`src/rtl/mult_arbiter.sv`:
```
// Round-robin arbiter sharing one combinational WIDTH x WIDTH multiplier between
// two requesters, with registered operands, captured result and an overflow counter.
module mult_arbiter #(
  parameter int unsigned WIDTH = 8,
  parameter int unsigned CNT_W = 8
) (
  input  logic             clk,
  input  logic             rst_n,
  input  logic             req0_valid,
  output logic             req0_ready,
  input  logic [WIDTH-1:0] req0_a,
  input  logic [WIDTH-1:0] req0_b,
  input  logic             req1_valid,
  output logic             req1_ready,
  input  logic [WIDTH-1:0] req1_a,
  input  logic [WIDTH-1:0] req1_b,
  output logic             resp0_valid,
  input  logic             resp0_ready,
  output logic             resp1_valid,
  input  logic             resp1_ready,
  output logic [WIDTH-1:0] resp_result,
  output logic             resp_error,
  output logic [WIDTH-1:0] mult_first,
  output logic [WIDTH-1:0] mult_second,
  input  logic [WIDTH-1:0] mult_out,
  input  logic             mult_error,
  output logic             busy,
  output logic [CNT_W-1:0] ovf_count
);

  typedef enum logic [1:0] {IDLE, CALC, HOLD} state_t;

  state_t state, state_nxt;
  logic   owner;
  logic   prio;
  logic   grant0, grant1;
  logic   acc0, acc1;
  logic   resp_hs;

  always_ff @(posedge clk or negedge rst_n) begin
    if (!rst_n) state <= IDLE;
    else        state <= state_nxt;
  end

  always_comb begin
    state_nxt   = state;
    grant0      = 1'b0;
    grant1      = 1'b0;
    req0_ready  = 1'b0;
    req1_ready  = 1'b0;
    resp0_valid = 1'b0;
    resp1_valid = 1'b0;
    resp_hs     = 1'b0;
    busy        = (state != IDLE);

    // A lone requester always wins; a tie goes to prio.
    grant0 = req0_valid && (!req1_valid || !prio);
    grant1 = req1_valid && (!req0_valid ||  prio);

    case (state)
      IDLE: begin
        req0_ready = grant0;
        req1_ready = grant1;
        if (grant0 || grant1) state_nxt = CALC;
      end
      CALC: state_nxt = HOLD;
      HOLD: begin
        resp0_valid = !owner;
        resp1_valid =  owner;
        resp_hs     = owner ? resp1_ready : resp0_ready;
        if (resp_hs) state_nxt = IDLE;
      end
      default: state_nxt = IDLE;
    endcase
  end

  assign acc0 = req0_valid && req0_ready;
  assign acc1 = req1_valid && req1_ready;

  always_ff @(posedge clk or negedge rst_n) begin
    if (!rst_n) begin
      mult_first  <= '0;
      mult_second <= '0;
      resp_result <= '0;
      resp_error  <= 1'b0;
      ovf_count   <= '0;
      owner       <= 1'b0;
      prio        <= 1'b0;
    end else begin
      if (acc0) begin
        mult_first  <= req0_a;
        mult_second <= req0_b;
        owner       <= 1'b0;
        prio        <= 1'b1;
      end else if (acc1) begin
        mult_first  <= req1_a;
        mult_second <= req1_b;
        owner       <= 1'b1;
        prio        <= 1'b0;
      end
      if (state == CALC) begin
        resp_result <= mult_out;
        resp_error  <= mult_error;
        if (mult_error && (ovf_count != '1)) ovf_count <= ovf_count + CNT_W'(1);
      end
    end
  end

endmodule
```
`config.mk`:
```
export PLATFORM = ihp-sg13g2
export DESIGN_NAME = mult_arbiter
export DESIGN_NICKNAME = d
export VERILOG_FILES = /design/src/rtl/mult_arbiter.sv
export SDC_FILE = /design/constraint.sdc
export NUM_CORES = 1
export LEC_CHECK = 0
export ABC_CLOCK_PERIOD_IN_PS = 2300
export BUFFER_PORTS_ARGS = -buffer_cell sg13g2_buf_2
export CAP_MARGIN = 5
export CORE_MARGIN = 22
export CORE_UTILIZATION = 30
export CTS_CLUSTER_SIZE = 7
export DETAILED_ROUTE_END_ITERATION = 16
export GPL_TIMING_DRIVEN = 0
export PLACE_DENSITY_LB_ADDON = 0.12
export SLEW_MARGIN = 25
export SYNTH_ARGS = -nofsm -noshare
export SYNTH_HDL_FRONTEND = slang
export SYNTH_SLANG_ARGS = --single-unit
```
`constraint.sdc`:
```
create_clock -name clk -period 2.3 [get_ports clk]
set_input_delay 0.115 -clock clk [delete_from_list [all_inputs] [get_ports clk]]
set_output_delay 0.115 -clock clk [all_outputs]
set_load 0.03 [all_outputs]
```
==> results.toml, run 1 <==
[global_route]
first_global_vias = 1551
use_metal3 = 0.0883
overflow = 0
globalRouteTotalUtil = 0.0507
antenna_found_initial = 0
grt_use_metal4 = 0
grt_max_degree = 9
grt-busiest-layer = "Metal2"
grt_first_pass_wirelength_mm = 10.6
use_metal2 = 0.118

[logic_synthesis]
synth_largest_area_cell = "dfrbpq_1"
avgSynthCellArea_sq_um = 19.1
ys_seq_elements = 37
syn_area_sq_um = 2960
synth_nets = 202
ys_warn_count = 1
ys_top_cells_by_count = "dfrbpq_1, inv_1, a22oi_1"
synth_area_leaders = "dfrbpq_1, mux2_1, a22oi_1"
synth_top_area_frac = 0.613
ys_seq_area_frac = 0.613
postSynthCellCount = 155
synthDistinctLibCells = 25
yosysMostFrequentCell = "dfrbpq_1"
ys.flop_type = "dfrbpq_1"

[final_layout]
stdcell_area_sq_um = 3970
fin_cells = 265
nNetsFinal = 311
area_growth_pct = 34.2
n_antenna_cell = 0
drive_gt1_frac = 0.374

[sta]
finalHoldViolations = 0
slew_violations = 0
finClkSkew_ns = 0.00593
slew-limit-headroom = 0.901
fin_crit_sh = 0.690
rsz0062_at_grt = "no"
tightestPinTransition_ns = 0.248
finalCriticalPeriod_ns = 1.59
clock.fmax_ghz = 0.630
setup_viol = 0
drv_fanout = 0
fin_tns_setup_ns = 0

[critical_path]
crit_path_frequent_cell = "buf_1"
critPathMaxStageDelay_ns = 0.19
crit_slowest_cell = "dfrbpq_1"
worstPathCellList = "nor2_1, nand3_1, buf_4, buf_1, inv_4, buf_1, buf_4, buf_1, a22oi_1, o21ai_1"
critPathLaunchType = "flip-flop"
path_buf_inv = 6
cp_max_fo = 8
crit_family = "buffers and inverters"
crit_type = "flip-flop to flip-flop"
required_ns = 2.40
endpoint_kind = "flip-flop"
cp.arrival_ns = 1.68

[die]
nWellTaps = 0
rows = 26
ios = 85
die_h_um = 143
core_area_sq_um = 9720
die-area_sq_um = 20500
initial_core_util = 0.305
die_x_um = 143

[cts]
cts_made_buffers = 9
clockBufferDepth = 2
ctsHoldBuffers = 0
cts.sinks = 37
htree_num_levels = 3
cts-resized-gates = 0
cts_tree = "built"
cts_setup_buffers = 0
clock_latency_ns = 0.23
clockRootBuffer = "buf_4"
path_clk_slew_ns = 0.04

[run_status]
status = "finished, final reports clean"

[detailed_routing]
metal2Wirelength_mm = 3.66
drtIter0Drc = 38
vias = 1381
wl_metal4_um = 160
route.metal3.wl_mm = 3.49
vias_per_cell = 5.21
detail-route-antenna-nets = 0
wl_mm = 7.31
drt_pass1_iterations = 4
wire_per_inst_um = 27.6
drc_errors = 0

[place]
dp_cells = 253
place_area_sq_um = 3820
place.gp.congestion = 0.538
dp_hpwl_mm = 5.93
io_buffers = 84

[min_path]
hold_class = "input port to flip-flop"

[pwr]
peakVddDrop_v = 0.00463
power_density_nw_per_um2 = 668
power_leakage_nw = 378

[run]
maxCapViolations = 0
placed cells by master (no fill, tap or decap):
cell	count
a21o_1	3
a21oi_1	11
a22oi_1	16
and2_1	3
and3_1	1
buf_1	17
buf_2	85
buf_4	11
dfrbpq_1	37
inv_1	25
inv_4	1
mux2_1	11
nand2_1	11
nand2_2	1
nand2b_1	4
nand3_1	2
nand3b_1	1
nand4_1	1
nor2_1	6
nor2b_1	2
nor4_2	1
o21ai_1	12
or4_1	1
xnor2_1	1
xor2_1	1
path summary, 6_finish.rpt:
kind | from | endpoint | slack [ns] | depth (start not counted)
setup reg to reg | state[0] | mult_first[5] | 0.71 | 10
max in group asynchronous | rst_n | prio | 1.51 | 4
hold / removal | req1_b[3] | mult_second[3] | 0.05 | 3
min in group asynchronous | rst_n | ovf_count[7] | 0.21 | 2
setup / recovery | state[0] | mult_first[5] | 0.71 | 10
hold reg to reg | ovf_count[1] | ovf_count[1] | 0.29 | 1
power breakdown:
part / total [mW] / internal, mW / switching [mW]
clock: 0.296 / 0.147 / 0.149
sequential: 1.37 / 1.27 / 0.101
combinational: 0.984 / 0.387 / 0.597
layer usage:
metal,vias to the layer above,part of all wire
Metal1,775,-
Metal4,0,0.022
Metal5,-,0
Metal3,18,0.48
Metal2,588,0.50
sequential cells by signal, indices dropped and copies added, names as in the netlist:
signal	flops
prio	1
state	2
resp_error	1
mult_first	8
ovf_count	8
resp_result	8
owner	1
mult_second	8
metrics by stage:
| stage | total power, mW | utilization | worst slack (ns) | hold slack (ns) |
|---|---|---|---|---|
| finish | 2.65 | 0.409 | 0.714 | 0.0528 |
| global route | 2.80 | 0.409 | 0.510 | 0.0240 |
| CTS | 2.69 | 0.409 | 0.639 | 0.0369 |
| detailed placement | 2.39 | 0.393 | 0.649 | 0.286 |
| global placement | 2.35 | 0.383 | 1.23 | 0.285 |
| floorplan | 1.99 | - | 1.37 | 0.212 |
worst register-to-register path, stage delays in order, from the launching register on:
cell and delay (ns):
dfrbpq_1 0.19, nor2_1 0.16, nand3_1 0.13, buf_4 0.10, buf_1 0.16, inv_4 0.04, buf_1 0.18, buf_4 0.16
buf_1 0.17, a22oi_1 0.12, o21ai_1 0.05
logic make-up (layout without fill, tap and decap cells):
group / Yosys count / after routing / synth area share
buffers and inverters: 29 / 139 / 0.0644
AO/OA/AOI/OAI: 42 / 42 / 0.142
multiplexers: 11 / 11 / 0.0675
XOR/XNOR: 2 / 2 / 0.00981
AND/OR/NAND/NOR: 34 / 34 / 0.104
flip-flops: 37 / 37 / 0.613
cell type report:
class	count	area, sq um
multi-input cells	89	956
inverters	23	131
repair buffers	98	864
clock inverters	3	16.3
plain buffers	6	59.9
clock buffers	9	131
flip-flops and latches	37	1810
fillers	617	5750
No activity file was read; power rests on OpenSTA's default activity.
==> run 2, diff against run 1 <==
ABC_CLOCK_PERIOD_IN_PS = 1400   (was 2300)
clock period = 1.4 ns   (was 2.3 ns; I/O delays follow)
==> results.toml, run 2 (same netlist as run 1, synthesis figures left out) <==
[run_status]
status = "finished, final reports clean"

[critical_path]
cp.arrival_ns = 1.18
cp_max_fo = 8
critPathLaunchType = "flip-flop"
path_buf_inv = 6
worstPathCellList = "nor2_2, nand3_1, buf_4, buf_4, inv_4, buf_4, buf_4, buf_2"
crit_type = "flip-flop to output pin"
crit_family = "buffers and inverters"
crit_path_frequent_cell = "buf_4"
required_ns = 1.33
crit_slowest_cell = "dfrbpq_1"
critPathMaxStageDelay_ns = 0.20
endpoint_kind = "output pin"

[die]
die_h_um = 143
ios = 85
initial_core_util = 0.305
nWellTaps = 0
die-area_sq_um = 20500
core_area_sq_um = 9720
rows = 26
die_x_um = 143

[sta]
setup_viol = 0
clock.fmax_ghz = 0.799
hold_ws_ns = 0.0107
finalHoldViolations = 0
drv_fanout = 0
finClkSkew_ns = 0.00636
rsz0062_at_grt = "no"
tightestPinTransition_ns = 0.252
fin_crit_sh = 0.894
slew_violations = 0
slew-limit-headroom = 0.900
finalCriticalPeriod_ns = 1.25

[final_layout]
drive_gt1_frac = 0.379
nNetsFinal = 318
ff_latch_area_sq_um = 1810
layout_commonest_cell = "buf_2"
fill_cells = 608
fin_cells = 272
multi_input_area_sq_um = 960
area_growth_pct = 38.4
n_antenna_cell = 0
final_cell_mix = "buf_2, dfrbpq_1, inv_1, a22oi_1, buf_1"

[cts]
cts_tree = "built"
path_clk_slew_ns = 0.04
cts_made_buffers = 9
htree_num_levels = 3
cts.sinks = 37
clockRootBuffer = "buf_4"
clockBufferDepth = 2
clock_latency_ns = 0.23

[pwr]
power_frac_comb = 0.375
power_density_nw_per_um2 = 1070
power_frac_seq = 0.514
internal_power_mw = 2.99
power_leakage_nw = 374
switching_power_mw = 1.40
fin_total_pwr_mw = 4.39
pwr-share-clk = 0.111
peakVddDrop_v = 0.00862
switching_share = 0.318

[detailed_routing]
vias_per_cell = 5.24
drt_pass1_iterations = 4
drtIter0Drc = 60
vias = 1426
drc_errors = 0
top_layer = "Metal4"
metal2Wirelength_mm = 3.75
detail-route-antenna-nets = 0
wire_per_inst_um = 27.2
wl_mm = 7.40
route.metal3.wl_mm = 3.52
wl_metal4_um = 125

[global_route]
first_global_vias = 1566
grt_max_degree = 9
grt_first_pass_wirelength_mm = 10.7
globalRouteTotalUtil = 0.0511
overflow = 0
antenna_found_initial = 0

[min_path]
hold_class = "input port to flip-flop"

[place]
dp_cells = 253
io_buffers = 84
dp_hpwl_mm = 5.93
place.gp.congestion = 0.538

[run]
maxCapViolations = 0
[run 2: final cells by class]
class,instances,area share
plain buffers,6,0.0146
repair buffers,105,0.241
clock buffers,9,0.0319
flip-flops and latches,37,0.443
clock inverters,3,0.00399
multi-input cells,89,0.234
inverters,23,0.0319
[run 2: final timing paths]
path / from / end / slack (ns) / cells after the start
min in group asynchronous: rst_n / ovf_count[7] / 0.16 / 2
worst max-delay path: state[1] / req0_ready / 0.15 / 8
worst min-delay path: req1_b[1] / mult_second[1] / 0.01 / 3
worst max register to register: state[1] / mult_first[5] / 0.18 / 10
worst min register to register: ovf_count[1] / ovf_count[1] / 0.29 / 1
max in group asynchronous: rst_n / prio / 0.65 / 4
[run 2: tightest hold or removal path: stages]
cell and delay (ns):
buf_2 0.06, nand2_1 0.03, a22oi_1 0.05
[run 2: power groups by stage]
| stage | sequential (mW) | combinational (mW) | clock, mW |
|---|---|---|---|
| 3_3_place_gp | 2.27 | 1.59 | 0 |
| 2_1_floorplan | 2.64 | 0.632 | 0 |
| 4_1_cts | 2.26 | 1.67 | 0.510 |
| 5_1_grt | 2.30 | 1.79 | 0.552 |
| 3_5_place_dp | 2.27 | 1.65 | 0 |
| 6_report | 2.26 | 1.65 | 0.489 |
[run 2: timing repair]
item,CTS,global route
pin swaps,0,2
endpoints found under the setup margin,10,8
resized for setup,4,2
hold buffers,6,0
setup buffers,0,1
endpoints found under the hold margin,6,0
[run 2: metrics by stage]
step                setup TNS [ns]  utilization  area, sq um  setup WS (ns)
floorplan                        0            -         2960          0.469
global placement                 0        0.383         3720          0.330
detailed placement           -1.86        0.393         3820         -0.251
CTS                              0        0.420         4080         0.0120
global route                     0        0.421         4100         0.0205
finish                           0        0.421         4100          0.148
[run 2: per-layer routing]
metal / vias up / track usage
Metal5: - / 0
Metal4: 0 / 0
Metal3: 18 / 0.0885
Metal2: 619 / 0.120
Metal1: 789 / -
==> run 3, diff against run 2 <==
CELL_PAD_IN_SITES_DETAIL_PLACEMENT = 2   (was unset)
CELL_PAD_IN_SITES_GLOBAL_PLACEMENT = 2   (was unset)
CORE_UTILIZATION = 27   (was 30)
REMOVE_ABC_BUFFERS = 1   (was unset)
==> results.toml, run 3 (same netlist as run 1, synthesis figures left out) <==
[pwr]
power_density_nw_per_um2 = 1100
power_leakage_nw = 428
peakVddDrop_v = 0.0130

[final_layout]
final_cell_mix = "buf_2, dfrbpq_1, inv_1, a22oi_1, buf_1"
n_antenna_cell = 0
fill_cells = 747
drive_gt1_frac = 0.375
fin_cells = 264
nNetsFinal = 310
area_growth_pct = 34.2
utilization = 0.374
layout_commonest_cell = "buf_2"

[detailed_routing]
vias_per_cell = 5.40
wl_metal4_um = 2
vias = 1426
metal2Wirelength_mm = 4.53
drtIter0Drc = 36
top_layer = "Metal4"
drc_errors = 0
wire_per_inst_um = 31.3
drt_pass1_iterations = 3
route.metal3.wl_mm = 3.72
detail-route-antenna-nets = 0
wl_mm = 8.26

[cts]
clockRootBuffer = "buf_4"
cts_tree = "built"
htree_num_levels = 3
path_clk_slew_ns = 0.04
cts.sinks = 37
clock_latency_ns = 0.22
cts_made_buffers = 9
clockBufferDepth = 2

[sta]
slew_violations = 0
slew-limit-headroom = 0.905
finalCriticalPeriod_ns = 1.25
setup_viol = 0
clock.fmax_ghz = 0.799
hold_ws_ns = 0.0150
fin_crit_sh = 0.894
tightestPinTransition_ns = 0.238
finalHoldViolations = 0
rsz0062_at_grt = "no"
finClkSkew_ns = 0.00381
fin_tns_setup_ns = 0
drv_fanout = 0

[place]
place.gp.congestion = 0.561
io_buffers = 84
dp_cells = 249
dp_hpwl_mm = 6.52

[critical_path]
cp-startpoint = "state[0]"
rr_worst_depth = 8
crit_family = "buffers and inverters"
worstPathCellList = "nor2_2, nand3_1, buf_2, inv_4, buf_1, buf_2, buf_2"
setup.worst_path.end = "req0_ready"
r2r-start = "state[0]"
crit_type = "flip-flop to output pin"
required_ns = 1.33
rrSetupSlack_ns = 0.18
crit_path_frequent_cell = "buf_2"
crit_cells = 7
endpoint_kind = "output pin"
critPathMaxStageDelay_ns = 0.21
path_buf_inv = 5
critPathLaunchType = "flip-flop"
crit_slowest_cell = "dfrbpq_1"
cp.arrival_ns = 1.18
cp_max_fo = 8
r2r-end = "mult_second[4]"

[die]
die_x_um = 149
die_h_um = 149
initial_core_util = 0.278
rows = 27
ios = 85
core_area_sq_um = 10600
nWellTaps = 0
die-area_sq_um = 22100

[min_path]
hold_class = "input port to flip-flop"

[global_route]
antenna_found_initial = 0
grt_first_pass_wirelength_mm = 12.0
first_global_vias = 1617
overflow = 0
grt_max_degree = 9
globalRouteTotalUtil = 0.0523

[run_status]
status = "finished, final reports clean"

[run]
maxCapViolations = 0
run 3: changes by cell type in the layout (fill, tap and decap cells not counted):
| cell | delta |
|---|---|
| buf_4 | -4 |
| dlygate4sd3_1 | -4 |
run 3: per-stage QoR:
stage	setup slack (ns)	total power [mW]	area, sq um
finish	0.149	4.37	3970
global route	0.00597	4.64	3970
CTS	0.0329	4.44	3930
detailed placement	0.107	3.92	3780
global placement	-0.206	3.85	3660
floorplan	0.328	3.24	2900
run 3: repair_timing:
action | CTS | global route
setup buffers | 0 | 1
gates resized for setup | 1 | 1
hold buffers | 0 | 2
hold endpoints to repair | 0 | 2
pin swaps | 0 | 1
setup endpoints to repair | 1 | 6
run 3: per-layer routing:
layer | vias up | global-route usage
Metal5 | - | 0
Metal4 | 0 | 0
Metal3 | 2 | 0.0832
Metal2 | 654 | 0.132
Metal1 | 770 | -
run 3: layout make-up:
type | count | area (sq um) | share of cell area
clock buffer | 9 | 131 | 0.0329
timing repair buffer | 103 | 922 | 0.232
sequential | 37 | 1810 | 0.456
inverter | 23 | 131 | 0.0329
multi-input combinational | 89 | 960 | 0.242
clock inverter | 3 | 16.3 | 0.00411
run 3: worst min path at each step:
stage	cells after the start	slack [ns]	to	from
after global routing	3	0.0002	mult_second[1]	req1_b[1]
final	3	0.01	mult_second[6]	req1_b[6]
after floorplan	0	0.17	mult_first[0]	rst_n
after CTS	3	0.0007	mult_second[2]	req1_b[2]
after detailed placement	3	0.25	mult_second[0]	req1_b[0]
after global placement	3	0.24	mult_second[5]	req1_b[5]
run 3: worst register-to-register path, delay by kind of cell (launching register included):
kind / cells / stage delay, ns
AOI/OAI and AO/OA: 2 / 0.21
DFF: 1 / 0.21
and+or+nand+nor: 2 / 0.20
buffers and inverters: 4 / 0.47
run 3: report_power, final:
part | switching, mW | internal (mW) | total [mW]
sequential | 0.178 | 2.09 | 2.27
clock | 0.252 | 0.242 | 0.494
combinational | 0.989 | 0.620 | 1.61
total | 1.42 | 2.95 | 4.37
